===== src/rtl/spi_pkg.sv =====
// spi_pkg: shared types and constants for the SPI master byte transmitter.
//   spi_state_e : transmitter FSM states (GAP exists only in CS-gap builds)
//   SPI_BITS    : bits per frame
//   CLK_DIV_MIN : smallest legal SCK half-period in iclk cycles
//   CNT_W       : width of the half-period counter (CLK_DIV up to 255)
package spi_pkg;

   typedef enum logic [2:0] {
      IDLE  = 3'd0,
      LEAD  = 3'd1,
      SCK_H = 3'd2,
      SCK_L = 3'd3,
      TRAIL = 3'd4,
      GAP   = 3'd5
   } spi_state_e;

   localparam int SPI_BITS    = 8;
   localparam int CLK_DIV_MIN = 3;
   localparam int CNT_W       = 8;

   // True when the bit counter points at the last bit of the frame.
   function automatic logic bit_last(input logic [2:0] bitcnt);
      return (bitcnt == 3'(SPI_BITS - 1));
   endfunction

endpackage


===== src/rtl/spi_half_tick.sv =====
// spi_half_tick: SCK half-period counter.
//   iclk  in  system clock
//   rstn  in  asynchronous active-low reset
//   clr   in  restart the half-period (asserted on every FSM state change)
//   tick  out last cycle of the current half-period (cnt == CLK_DIV-1)
module spi_half_tick
   import spi_pkg::*;
#(
   parameter int CLK_DIV = 4
) (
   input  logic iclk,
   input  logic rstn,
   input  logic clr,
   output logic tick
);

   logic [CNT_W-1:0] cnt_r;

   assign tick = (cnt_r == CNT_W'(CLK_DIV - 1));

   // Half-period counter: wraps on tick, restarts on clear.
   always_ff @(posedge iclk or negedge rstn) begin
      if (!rstn) begin
         cnt_r <= {CNT_W{1'b0}};
      end else if (clr || tick) begin
         cnt_r <= {CNT_W{1'b0}};
      end else begin
         cnt_r <= cnt_r + CNT_W'(1);
      end
   end

endmodule


===== src/rtl/spi_m2s.sv =====
// spi_m2s: SPI master byte transmitter, mode 0, MSB first.
//   iclk  in   system clock
//   rstn  in   asynchronous active-low reset
//   start in   transfer request (ignored while busy)
//   din   in   byte to send, captured when start is accepted
//   busy  out  transfer in progress
//   done  out  one-cycle completion pulse
//   CS    out  chip select, active low
//   SCK   out  serial clock, idle low
//   MOSI  out  serial data, changes on SCK falling edges or CS assertion
// Build option: SPI_M2S_CS_GAP_EN adds a GAP state of CLK_DIV cycles after
// each frame, holding CS high and busy set; done pulses on GAP entry.
module spi_m2s
   import spi_pkg::*;
#(
   parameter int CLK_DIV = 4
) (
   input  logic       iclk,
   input  logic       rstn,
   input  logic       start,
   input  logic [7:0] din,
   output logic       busy,
   output logic       done,
   output logic       CS,
   output logic       SCK,
   output logic       MOSI
);

   spi_state_e  state_r, state_nxt_s;
   // din[7] goes straight to MOSI, so only the remaining seven bits are held.
   logic [6:0]  shreg_r, shreg_nxt_s;
   logic [2:0]  bitcnt_r, bitcnt_nxt_s;
   logic        busy_r, done_r, cs_r, sck_r, mosi_r;
   logic        busy_nxt_s, done_nxt_s, cs_nxt_s, sck_nxt_s, mosi_nxt_s;
   logic        tick_s, clr_s;

   // Counter is held at zero in IDLE so LEAD always starts a full half-period.
   assign clr_s = (state_nxt_s != state_r) || (state_r == IDLE);

   spi_half_tick #(.CLK_DIV(CLK_DIV)) u_half_tick (
      .iclk (iclk),
      .rstn (rstn),
      .clr  (clr_s),
      .tick (tick_s)
   );

   // Next-state and next-output logic for the transmit FSM.
   always_comb begin
      state_nxt_s  = state_r;
      shreg_nxt_s  = shreg_r;
      bitcnt_nxt_s = bitcnt_r;
      cs_nxt_s     = cs_r;
      sck_nxt_s    = sck_r;
      mosi_nxt_s   = mosi_r;
      done_nxt_s   = 1'b0;
      case (state_r)
         IDLE: begin
            if (start) begin
               shreg_nxt_s  = din[6:0];
               bitcnt_nxt_s = 3'd0;
               cs_nxt_s     = 1'b0;
               mosi_nxt_s   = din[7];
               state_nxt_s  = LEAD;
            end else begin
               cs_nxt_s  = 1'b1;
               sck_nxt_s = 1'b0;
            end
         end
         LEAD: begin
            if (tick_s) begin
               sck_nxt_s   = 1'b1;
               state_nxt_s = SCK_H;
            end else begin
               state_nxt_s = LEAD;
            end
         end
         SCK_H: begin
            if (tick_s) begin
               sck_nxt_s = 1'b0;
               if (bit_last(bitcnt_r)) begin
                  state_nxt_s = TRAIL;
               end else begin
                  bitcnt_nxt_s = bitcnt_r + 3'd1;
                  mosi_nxt_s   = shreg_r[6];
                  shreg_nxt_s  = {shreg_r[5:0], 1'b0};
                  state_nxt_s  = SCK_L;
               end
            end else begin
               state_nxt_s = SCK_H;
            end
         end
         SCK_L: begin
            if (tick_s) begin
               sck_nxt_s   = 1'b1;
               state_nxt_s = SCK_H;
            end else begin
               state_nxt_s = SCK_L;
            end
         end
         TRAIL: begin
            if (tick_s) begin
               cs_nxt_s    = 1'b1;
               mosi_nxt_s  = 1'b0;
               done_nxt_s  = 1'b1;
`ifdef SPI_M2S_CS_GAP_EN
               state_nxt_s = GAP;
`else
               state_nxt_s = IDLE;
`endif
            end else begin
               state_nxt_s = TRAIL;
            end
         end
`ifdef SPI_M2S_CS_GAP_EN
         // Start is honoured on the last GAP cycle so CS stays high for
         // exactly CLK_DIV cycles between back-to-back frames.
         GAP: begin
            if (tick_s && start) begin
               shreg_nxt_s  = din[6:0];
               bitcnt_nxt_s = 3'd0;
               cs_nxt_s     = 1'b0;
               mosi_nxt_s   = din[7];
               state_nxt_s  = LEAD;
            end else if (tick_s) begin
               state_nxt_s = IDLE;
            end else begin
               state_nxt_s = GAP;
            end
         end
`endif
         default: begin
            state_nxt_s = IDLE;
            cs_nxt_s    = 1'b1;
            sck_nxt_s   = 1'b0;
            mosi_nxt_s  = 1'b0;
         end
      endcase
      busy_nxt_s = (state_nxt_s != IDLE);
   end

   // State, datapath and output registers.
   always_ff @(posedge iclk or negedge rstn) begin
      if (!rstn) begin
         state_r  <= IDLE;
         shreg_r  <= 7'd0;
         bitcnt_r <= 3'd0;
         busy_r   <= 1'b0;
         done_r   <= 1'b0;
         cs_r     <= 1'b1;
         sck_r    <= 1'b0;
         mosi_r   <= 1'b0;
      end else begin
         state_r  <= state_nxt_s;
         shreg_r  <= shreg_nxt_s;
         bitcnt_r <= bitcnt_nxt_s;
         busy_r   <= busy_nxt_s;
         done_r   <= done_nxt_s;
         cs_r     <= cs_nxt_s;
         sck_r    <= sck_nxt_s;
         mosi_r   <= mosi_nxt_s;
      end
   end

   assign busy = busy_r;
   assign done = done_r;
   assign CS   = cs_r;
   assign SCK  = sck_r;
   assign MOSI = mosi_r;

endmodule


===== config.mk =====
export PLATFORM = ihp-sg13g2
export DESIGN_NAME = spi_m2s
export DESIGN_NICKNAME = d
export VERILOG_FILES = /design/src/rtl/spi_pkg.sv /design/src/rtl/spi_half_tick.sv /design/src/rtl/spi_m2s.sv
export SDC_FILE = /design/constraint.sdc
export NUM_CORES = 1
export LEC_CHECK = 0
export ABC_AREA = 1
export ABC_CLOCK_PERIOD_IN_PS = 1800
export CORE_MARGIN = 25
export CORE_UTILIZATION = 45
export CTS_BUF_LIST = sg13g2_buf_8
export CTS_CLUSTER_DIAMETER = 200
export DETAILED_ROUTE_END_ITERATION = 12
export DONT_BUFFER_PORTS = 1
export SYNTH_ARGS = -nofsm -noshare
export SYNTH_HDL_FRONTEND = slang
export SYNTH_HIERARCHICAL = 1
export SYNTH_SLANG_ARGS = --single-unit

===== constraint.sdc =====
create_clock -name iclk -period 1.8 [get_ports iclk]
set_clock_uncertainty 0.2 [all_clocks]
set_input_delay 0.54 -clock iclk [delete_from_list [all_inputs] [get_ports iclk]]
set_output_delay 0.54 -clock iclk [all_outputs]
set_load 0.005 [all_outputs]

* Yosys cells after proc, flatten, opt, wreduce, memory -nomap -nowiden
Cells that the tools add are included.
Word-level totals: register bits after elaboration 26, bits of input ports 11, output and inout bits 5, word-level logic and storage cells 66
Operators by class: add/subtract/negate cells 2, equality and inequality tests 13, multiplexer cells 28, bitwise logic cells 3, reduce and logical (&&, ||, !) cells 11
Operators by type and width (count):
- $mux W3 | 7
- $mux W7 | 3
- $pmux W3 S5 | 1
- $pmux W7 S2 | 1
- $mux W1 | 10
- $add A8 B1 Y8 const B | 1
- $eq A8 B2 Y1 const B | 1
- $mux W8 | 1
- $pmux W1 S4 | 2
- $reduce_and A4 Y1 | 2
- $eq A3 B2 Y1 const B | 2
- $eq A3 B3 Y1 const B | 2
- $ne A2 B1 Y1 const B | 3
- $ne A2 B2 Y1 const B | 3
- $pmux W3 S2 | 1
- $reduce_and A5 Y1 | 1
- $add A3 B1 Y3 const B | 1
- $eq A3 B1 Y1 const B | 1
- $logic_not A3 Y1 | 1
- $ne A3 B3 Y1 | 1
- $not A1 Y1 | 3
- $pmux W1 S3 | 1
- $reduce_bool A3 Y1 | 1
- $reduce_or A3 Y1 | 1
- 5 further kinds | 6

* Depth between registers and ports, before layout
Gate-level depths: netlist (run 1).
depth in word-level cells 8, gate-level depth with buffers 13, mapped depth without buffers 13

* By module
Netlist (run 1), hierarchy kept.
By module, submodules not included:
- spi_m2s | times used 1, cells each 117, area an instance 1698.3 sq um, seq. area each 881.8 sq um
- spi_half_tick | times used 1, cells each 43, area an instance 675.0 sq um, seq. area each 391.9 sq um

* Worst setup path after synthesis (run 1)
Ideal clock, no wire load.
kind register to register, start point register u_half_tick.cnt_r[0], end point register u_half_tick.cnt_r[2], setup time 0.130 ns, arrival time 1.182 ns, required time 1.470 ns, setup slack 0.287 ns, cell stages (with the launch flop) 13, path buffers 0, clock period less this slack 1.513 ns, cells stage by stage dfrbpq_1 nand2_1 inv_1 nand3_1 nor2_1 inv_1 nor2_1 nand2_1 nand3_1 nand2_1 nor2_1 inv_1 nor3_1
On the way: word-level cells in the longest chain between the ends 7, elaborated cells on any way between the ends 11, those cells by class 1 x add/sub; 2 x eq/ne; 6 x mux; 2 x reduce/logical
Ends and longest elaborated chain:
- start, declared | line spi_half_tick.sv:17 | logic [CNT_W-1:0] cnt_r;
- start signal, assigned | line spi_half_tick.sv:24 | cnt_r <= {CNT_W{1'b0}};
- start signal, assigned | line spi_half_tick.sv:26 | cnt_r <= {CNT_W{1'b0}};
- start signal, assigned | line spi_half_tick.sv:28 | cnt_r <= cnt_r + CNT_W'(1);
- $eq A8 B2 Y1 * | line spi_half_tick.sv:19 | assign tick = (cnt_r == CNT_W'(CLK_DIV - 1));
- net tick_s | line spi_m2s.sv:35 | logic tick_s, clr_s;
- $mux W1, or another cell as far along | line spi_m2s.sv:93 | if (tick_s) begin
- $pmux W3 S5 * | line spi_m2s.sv:56 | case (state_r)
- $ne A3 B3 Y1 * | line spi_m2s.sv:38 | assign clr_s = (state_nxt_s != state_r) || (state_r == IDLE);
- $logic_or A1 B1 Y1 * | line spi_m2s.sv:38
- net clr_s | line spi_m2s.sv:35
- $logic_or A1 B1 Y1 * | line spi_half_tick.sv:25 | end else if (clr || tick) begin
- $mux W8 * | line spi_half_tick.sv:25
The timed path passes the listed nets; every way through them passes the cells marked *. A chain may end at the register's enable or synchronous reset.

* Worst setup path after layout (run 1)
start point register u_half_tick.cnt_r[0], end point register u_half_tick.cnt_r[5]
The elaborated chain is that of the path after synthesis.

==> results of run 1 <==
==> cell usage after synthesis <==
library cell,count,area [um^2]
nor3_1,6,54.4
a21oi_1,4,36.3
dfrbpq_1,26,1270
nand3b_1,1,12.7
nand2_1,33,240
nor2_1,18,131
a21o_1,1,12.7
nand2_2,2,21.8
nor2b_1,4,36.3
o21ai_1,19,172
nand4_1,2,21.8
inv_1,24,131
buf_8,1,23.6
nor3_2,2,32.7
nor2b_2,1,12.7
buf_4,1,14.5
nor4_1,2,21.8
xnor2_1,1,14.5
inv_4,1,10.9
buf_2,1,9.07
nand3_1,10,90.7
==> area by class of cell <==
class	count	area [um^2]	share of cell area, %
Clock inverter	2	10.9	0.436
Sequential cell	26	1270	51.0
Inverter	25	143	5.74
Timing Repair Buffer	5	39.9	1.60
Multi-Input combinational cell	106	911	36.5
Clock buffer	5	118	4.72
==> per-layer routing <==
metal | vias to the layer above | wire (um) | GRT usage [%]
Metal1 | 552 | - | -
Metal2 | 461 | 1960 | 8.89
Metal3 | 9 | 1630 | 5.59
Metal4 | 0 | 48 | 0.0597
Metal5 | - | 0 | 0
==> final timing paths <==
path / startpoint / end / slack, ps / cells after the start
max in group asynchronous: rstn / busy / 1080 / 0
worst min register to register: u_half_tick/cnt_r[0] / u_half_tick/cnt_r[0] / 90 / 1
worst min-delay path: u_half_tick/cnt_r[0] / u_half_tick/cnt_r[0] / 90 / 1
min in group asynchronous: rstn / u_half_tick/cnt_r[0] / 290 / 0
worst max register to register: u_half_tick/cnt_r[0] / u_half_tick/cnt_r[5] / 190 / 12
worst max-delay path: u_half_tick/cnt_r[0] / u_half_tick/cnt_r[5] / 190 / 12
==> registers in the layout, summed over array words and instances, names as in the netlist <==
| signal | flops |
|---|---|
| CS | 1 |
| MOSI | 1 |
| SCK | 1 |
| bitcnt_r | 3 |
| busy | 1 |
| done | 1 |
| shreg_r | 7 |
| state_r | 3 |
| u_half_tick/cnt_r | 8 |
==> per-stage QoR <==
step	area (um^2)	hold slack, ps	total power, mW	instances
finish	2500	93.4	1.81	169
global route	2500	118	1.92	169
CTS	2490	96.5	1.82	169
detailed placement	2360	85.5	1.47	162
global placement	2360	72.9	1.45	162
floorplan	2370	59.7	1.39	160
==> cells by family (layout without fill, tap and decap cells) <==
logic type,Yosys count,count (layout)
AOI/OAI and AO/OA,24,24
buffers and inverters,28,37
xor gates and xnor gates,1,1
DFF,26,26
and+or+nand+nor,81,81
==> repair_timing <==
action	4_1_cts	5_1_grt
gates resized for setup	0	2
setup buffers	0	0
endpoints found under the setup margin	0	5
==> where the power goes <==
group | total [mW] | switching, mW | internal [mW]
registers | 1.10 | 0.0719 | 1.03
clock network | 0.348 | 0.139 | 0.208
logic | 0.368 | 0.230 | 0.137
total | 1.81 | 0.441 | 1.37
==> flow_summary.ini, run 1 <==
[outcome]
outcome = completed

[critical_path]
cpLargestDelayFamily = simple AND/OR/NAND/NOR gates
slowest_delay_ps = 210
critPathArrivalTime_ps = 1420
cp.buffers_inverters = 3
crit_path_max_fanout = 5
critPathSlowestCell = dfrbpq_1
startpoint_type = flip-flop
cp_cell_sequence = nand2_1, inv_1, nand3_1, nor2_1, inv_1, nor2_1, nand2_1, nand3_1, nand2_1, nor2_1, inv_2, nor3_1
critPathKind = flip-flop to flip-flop
critPathCaptureType = flip-flop
timing.critical_path.required_ps = 1610

[floorplan]
tap_cells = 0
design.die.area_um2 = 15000
die-width_um = 123
core_um2 = 4900
rows = 18
start_util_pct = 48.4
io_pins = 16
die_y_um = 123

[clock_network]
clock_path_buffers = 2
numCtsBuffers = 5
cts_tree = done
cts.sinks = 26
worstSkewPairLatency_ps = 140
hold_buffers = 0
h-tree-depth = 2
cts-root-buf = buf_8
clk_pin_slew_ps = 30

[sta]
final-max-slew-violation-count = 0
max_freq_mhz = 622
tightest_slew_ps = 234
period_needed_ps = 1610
fin_crit_sh_pct = 89.3
fin_tns_setup_ps = 0
rsz0062_at_grt = false
setup_viol = 0
slew_headroom_pct = 90.7
final_hold_viol_count = 0
drv_fanout = 0
worst_slack_ps = 193

[min_path]
min_path_type = flip-flop to flip-flop

[layout]
fill_cells = 281
mostFrequentLayoutCells = 33 x nand2_1, 26 x dfrbpq_1, 25 x inv_1
final_nets = 180
diodes = 0
final_common_cell = nand2_1
area_delta_synth_final_pct = 5.20
final_util_pct = 51.0
drive_above_1_share_pct = 8.28

[drt]
drc = 0
ant_nets = 0
drt_iter0_drc = 84
first_pass_iters = 4
wl_um = 3630
vias = 1022
wire_per_inst_um = 21.5
viasPerCell = 6.05

[yosys]
avgSynthCellArea_um2 = 14.8
yosysSeqAreaShare_pct = 53.7
synth.distinct_cells = 21
synth_comb_area_leader = simple AND/OR/NAND/NOR gates
syn-cell-area_um2 = 2370
synth-seq-cells = 26
synthCells = 160
synth_xor_area_share_pct = 0.612
yosys.area_share.simple_pct = 28.4
yosysWarnings = 4
syn_nets = 171
synth_compound_area_share_pct = 9.33
synthMuxAreaShare_pct = 0

[power]
powerDensity_nw_per_um2 = 727
ir_drop_mv = 13.2
leakagePower_nw = 162

[placed_design]
port_buffers = 0
dpl.hpwl_um = 2730
gp_congestion = 0.469
place_ws_ps = 204

[global_routing]
grt-ovfl-total = 0
antenna_found_initial = 0
grt_max_degree = 27
grt_first_pass_wirelength_um = 5950
gr-usage-all-layers_pct = 3.54
grt_pass1_vias = 1005

[run]
max_cap_violations = 0
(Power assumes the default switching activity.)
==> run 2, diff against run 1 <==
Settings changed: CTS_BUF_LIST sg13g2_buf_8 to not set.
==> flow_summary.ini, run 2 (same netlist as run 1, synthesis figures left out) <==
[clock_network]
clock_path_buffers = 2
cts-root-buf = buf_4
cts_setup_buffers = 0
numCtsBuffers = 5
clk_pin_slew_ps = 50
cts_tree = done
cts.sinks = 26
h-tree-depth = 2
worstSkewPairLatency_ps = 200

[critical_path]
critPathKind = flip-flop to flip-flop
startpoint_type = flip-flop
timing.critical_path.required_ps = 1670
r2r_cells = 12
crit_path_max_fanout = 8
critPathArrivalTime_ps = 1460
r2r_end = u_half_tick/cnt_r[5]
r2r_start = u_half_tick/cnt_r[0]
reg2reg_slack_ps = 200
critPathCaptureType = flip-flop

[power]
pwr-share-seq_pct = 64.6
p_sw_mw = 0.427
p_total_mw = 1.70
p_int_mw = 1.27
powerDensity_nw_per_um2 = 691
clkPwrFrac_pct = 13.4
comb_power_share_pct = 22.0
leakagePower_nw = 163
ir_drop_mv = 11.7
sw_frac_of_total_pct = 25.2

[global_routing]
grt-ovfl-total = 0
antenna_found_initial = 0
grt_pass1_vias = 1001
grt_max_degree = 27
grt_first_pass_wirelength_um = 5940
gr-usage-all-layers_pct = 3.48

[sta]
drv_fanout = 0
fin_crit_sh_pct = 88.6
fin_tns_setup_ps = 0
rsz0062_at_grt = false
slew_headroom_pct = 89.9
final_hold_viol_count = 0
period_needed_ps = 1600
setup_viol = 0
final-max-slew-violation-count = 0
tightest_slew_ps = 252
max_freq_mhz = 627

[placed_design]
port_buffers = 0
gp_congestion = 0.469
dpl.hpwl_um = 2730

[layout]
area_delta_synth_final_pct = 3.44
multi_input_area_um2 = 914
final_nets = 180
largest_register_ffs = 8
largest_registers = u_half_tick/cnt_r x8, shreg_r x7
ff_latch_area_um2 = 1270
mostFrequentLayoutCells = 33 x nand2_1, 26 x dfrbpq_1, 25 x inv_1
top_register = u_half_tick/cnt_r
fill_cells = 283
drive_above_1_share_pct = 8.88
diodes = 0
final_common_cell = nand2_1

[floorplan]
start_util_pct = 48.4
rows = 18
core_um2 = 4900
io_pins = 16
tap_cells = 0
die_y_um = 123
design.die.area_um2 = 15000
die-width_um = 123

[drt]
drc = 0
vias = 1032
ant_nets = 0
first_pass_iters = 4
drt_iter0_drc = 81
viasPerCell = 6.11
wl_um = 3650
wire_per_inst_um = 21.6

[min_path]
worstHoldStart = u_half_tick/cnt_r[0]
min_path_type = flip-flop to flip-flop
min_path_cells = 1
hold_end = u_half_tick/cnt_r[0]

[run]
max_cap_violations = 0

[outcome]
outcome = completed
==> run 2: how the worst max path moves through the flow <==
stage,startpoint,end,slack [ps],cells past startpoint
finish,u_half_tick/cnt_r[0],u_half_tick/cnt_r[5],200,12
global route,u_half_tick/cnt_r[0],u_half_tick/cnt_r[5],10,12
CTS,u_half_tick/cnt_r[0],u_half_tick/cnt_r[5],150,12
detailed placement,u_half_tick/cnt_r[0],u_half_tick/cnt_r[3],200,12
global placement,start,u_half_tick/cnt_r[2],260,7
floorplan,u_half_tick/cnt_r[0],u_half_tick/cnt_r[2],290,12
==> run 2: power groups by stage <==
stage | registers [mW] | clock network, mW | logic [mW]
3_3_place_gp | 1.10 | 0 | 0.352
2_1_floorplan | 1.08 | 0 | 0.305
6_report | 1.10 | 0.227 | 0.373
3_5_place_dp | 1.11 | 0 | 0.363
4_1_cts | 1.10 | 0.235 | 0.365
5_1_grt | 1.11 | 0.259 | 0.431
==> run 2: per-stage QoR <==
step | utilization, % | hold slack, ps | cells | setup WS (ps) | instance area [um^2]
final | 50.1 | 102 | 169 | 205 | 2450
after global routing | 50.1 | 129 | 169 | 10.8 | 2450
after CTS | 50.0 | 108 | 169 | 154 | 2450
after detailed placement | 48.3 | 85.5 | 162 | 204 | 2360
after global placement | 48.3 | 72.9 | 162 | 263 | 2360
after floorplan | - | 59.7 | 160 | 287 | 2370
==> run 2: area by class of cell <==
cell class | instances | share of cell area [%]
clock buffer | 5 | 2.96
clock inverter | 2 | 0.443
inverter | 25 | 5.84
multi-input combinational | 106 | 37.3
sequential | 26 | 51.9
timing repair buffer | 5 | 1.63
==> run 2: metal layers <==
metal	vias up	global-route usage (%)	wire [um]
Metal1	550	-	-
Metal2	472	8.68	1960
Metal3	10	5.52	1630
Metal4	0	0.0597	63
Metal5	-	0	0
==> run 2: timing repair <==
action                     CTS  global route
gates resized for setup      0             3
hold buffers                 0             0
setup endpoints to repair    0             9
==> run 2: worst max-delay path, stage by stage (launching register included) <==
cell and delay [ps]:
dfrbpq_1 220, nand2_1 70, inv_1 70, nand3_1 90
nor2_1 90, buf_1 170, nand3_1 150, nand2_2 130
nor2_1 60, nand2_1 60, nor2_2 60, inv_2 60
nor3_1 40
==> run 3, diff against run 2 <==
Settings changed: CTS_CLUSTER_SIZE set to 7, PLACE_DENSITY_LB_ADDON set to 0.25.
==> flow_summary.ini, run 3 (same netlist as run 1, synthesis figures left out) <==
[global_routing]
grt_first_pass_wirelength_um = 5950
antenna_found_initial = 0
grt-ovfl-total = 0
grt_pass1_vias = 1029
grt_max_degree = 27
gr-usage-all-layers_pct = 3.43

[layout]
largest_register_ffs = 8
fill_cells = 283
top_register = u_half_tick/cnt_r
final_common_cell = nand2_1
mostFrequentLayoutCells = 33 x nand2_1, 26 x dfrbpq_1, 25 x inv_1
area_delta_synth_final_pct = 3.29
drive_above_1_share_pct = 7.69
largest_registers = u_half_tick/cnt_r x8, shreg_r x7
final_nets = 180
diodes = 0

[sta]
period_needed_ps = 1590
fin_tns_setup_ps = 0
final-max-slew-violation-count = 0
setup_viol = 0
rsz0062_at_grt = false
worst_slack_ps = 213
tightest_slew_ps = 327
max_freq_mhz = 630
drv_fanout = 0
fin_crit_sh_pct = 88.2
slew_headroom_pct = 87.0
final_hold_viol_count = 0

[power]
powerDensity_nw_per_um2 = 689
leakagePower_nw = 162
ir_drop_mv = 26.1

[drt]
drt_iter0_drc = 132
ant_nets = 0
drc = 0
vias = 1039
wire_per_inst_um = 20.7
first_pass_iters = 4
viasPerCell = 6.15
wl_um = 3500

[run]
max_cap_violations = 0

[clock_network]
hold_buffers = 0
cts_resized = 0
clk_pin_slew_ps = 50
worstSkewPairLatency_ps = 190
cts_setup_buffers = 0
cts_tree = done
h-tree-depth = 2
cts-root-buf = buf_4
cts.sinks = 26
clock_path_buffers = 2
numCtsBuffers = 5

[min_path]
min_path_type = flip-flop to flip-flop

[floorplan]
start_util_pct = 48.4
tap_cells = 0
die-width_um = 123
die_y_um = 123
core_um2 = 4900
design.die.area_um2 = 15000
io_pins = 16
rows = 18

[critical_path]
critPathArrivalTime_ps = 1450
timing.critical_path.required_ps = 1660
crit_path_max_fanout = 8
critPathKind = flip-flop to flip-flop
critPathCaptureType = flip-flop
startpoint_type = flip-flop

[placed_design]
dpl.hpwl_um = 2740
port_buffers = 0
gp_congestion = 0.465
place_ws_ps = 154

[outcome]
outcome = completed
[run 3: changes by cell type in the layout (fill, tap and decap cells not counted)]
| cell | previous run | this run |
|---|---|---|
| buf_1 | 3 | 5 |
| buf_2 | 2 | 0 |
[run 3: path summary, 6_finish.rpt]
check                      slack [ps]  cells after the start                   end                 start
max                               210                     10            shreg_r[2]  u_half_tick/cnt_r[0]
min                                90                      1  u_half_tick/cnt_r[0]  u_half_tick/cnt_r[0]
max reg2reg                       210                     10            shreg_r[2]  u_half_tick/cnt_r[0]
min reg2reg                        90                      1  u_half_tick/cnt_r[0]  u_half_tick/cnt_r[0]
max in group asynchronous        1130                      0                   SCK                  rstn
min in group asynchronous         240                      0            shreg_r[6]                  rstn
[run 3: power breakdown]
part / switching, mW / internal, mW
Combinational: 0.233 / 0.138
Clock: 0.119 / 0.106
Sequential: 0.0695 / 1.02
Total: 0.422 / 1.27
[run 3: layout make-up]
class | instances | area, um^2 | area share, %
Sequential cell | 26 | 1270 | 52.0
Multi-Input combinational cell | 106 | 914 | 37.3
Inverter | 25 | 143 | 5.85
Clock buffer | 5 | 72.6 | 2.96
Timing Repair Buffer | 5 | 36.3 | 1.48
Clock inverter | 2 | 10.9 | 0.444
[run 3: through the flow]
| stage | util [%] | power, mW | hold WS (ps) | instances | cell area (um^2) |
|---|---|---|---|---|---|
| final | 50.0 | 1.69 | 88.7 | 169 | 2450 |
| after global routing | 50.0 | 1.80 | 118 | 169 | 2450 |
| after CTS | 49.9 | 1.69 | 93.8 | 169 | 2450 |
| after detailed placement | 48.2 | 1.47 | 79.3 | 162 | 2360 |
| after global placement | 48.2 | 1.46 | 74.0 | 162 | 2360 |
| after floorplan | - | 1.39 | 59.7 | 160 | 2370 |
[run 3: worst max-delay path: stages (launching register included)]
cell and delay [ps]:
dfrbpq_1 210, nand2_1 60, inv_1 60, nand3_1 90, nor2_1 100, buf_1 160
nand3_1 150, nand2_2 110, buf_1 190, nand2_1 80, o21ai_1 50
[run 3: per-layer routing]
| layer | GRT usage [%] | vias to the layer above | wire [um] |
|---|---|---|---|
| Metal5 | 0 | - | 0 |
| Metal4 | 0 | 0 | 107 |
| Metal3 | 5.96 | 22 | 1750 |
| Metal2 | 7.94 | 466 | 1640 |
| Metal1 | - | 551 | - |
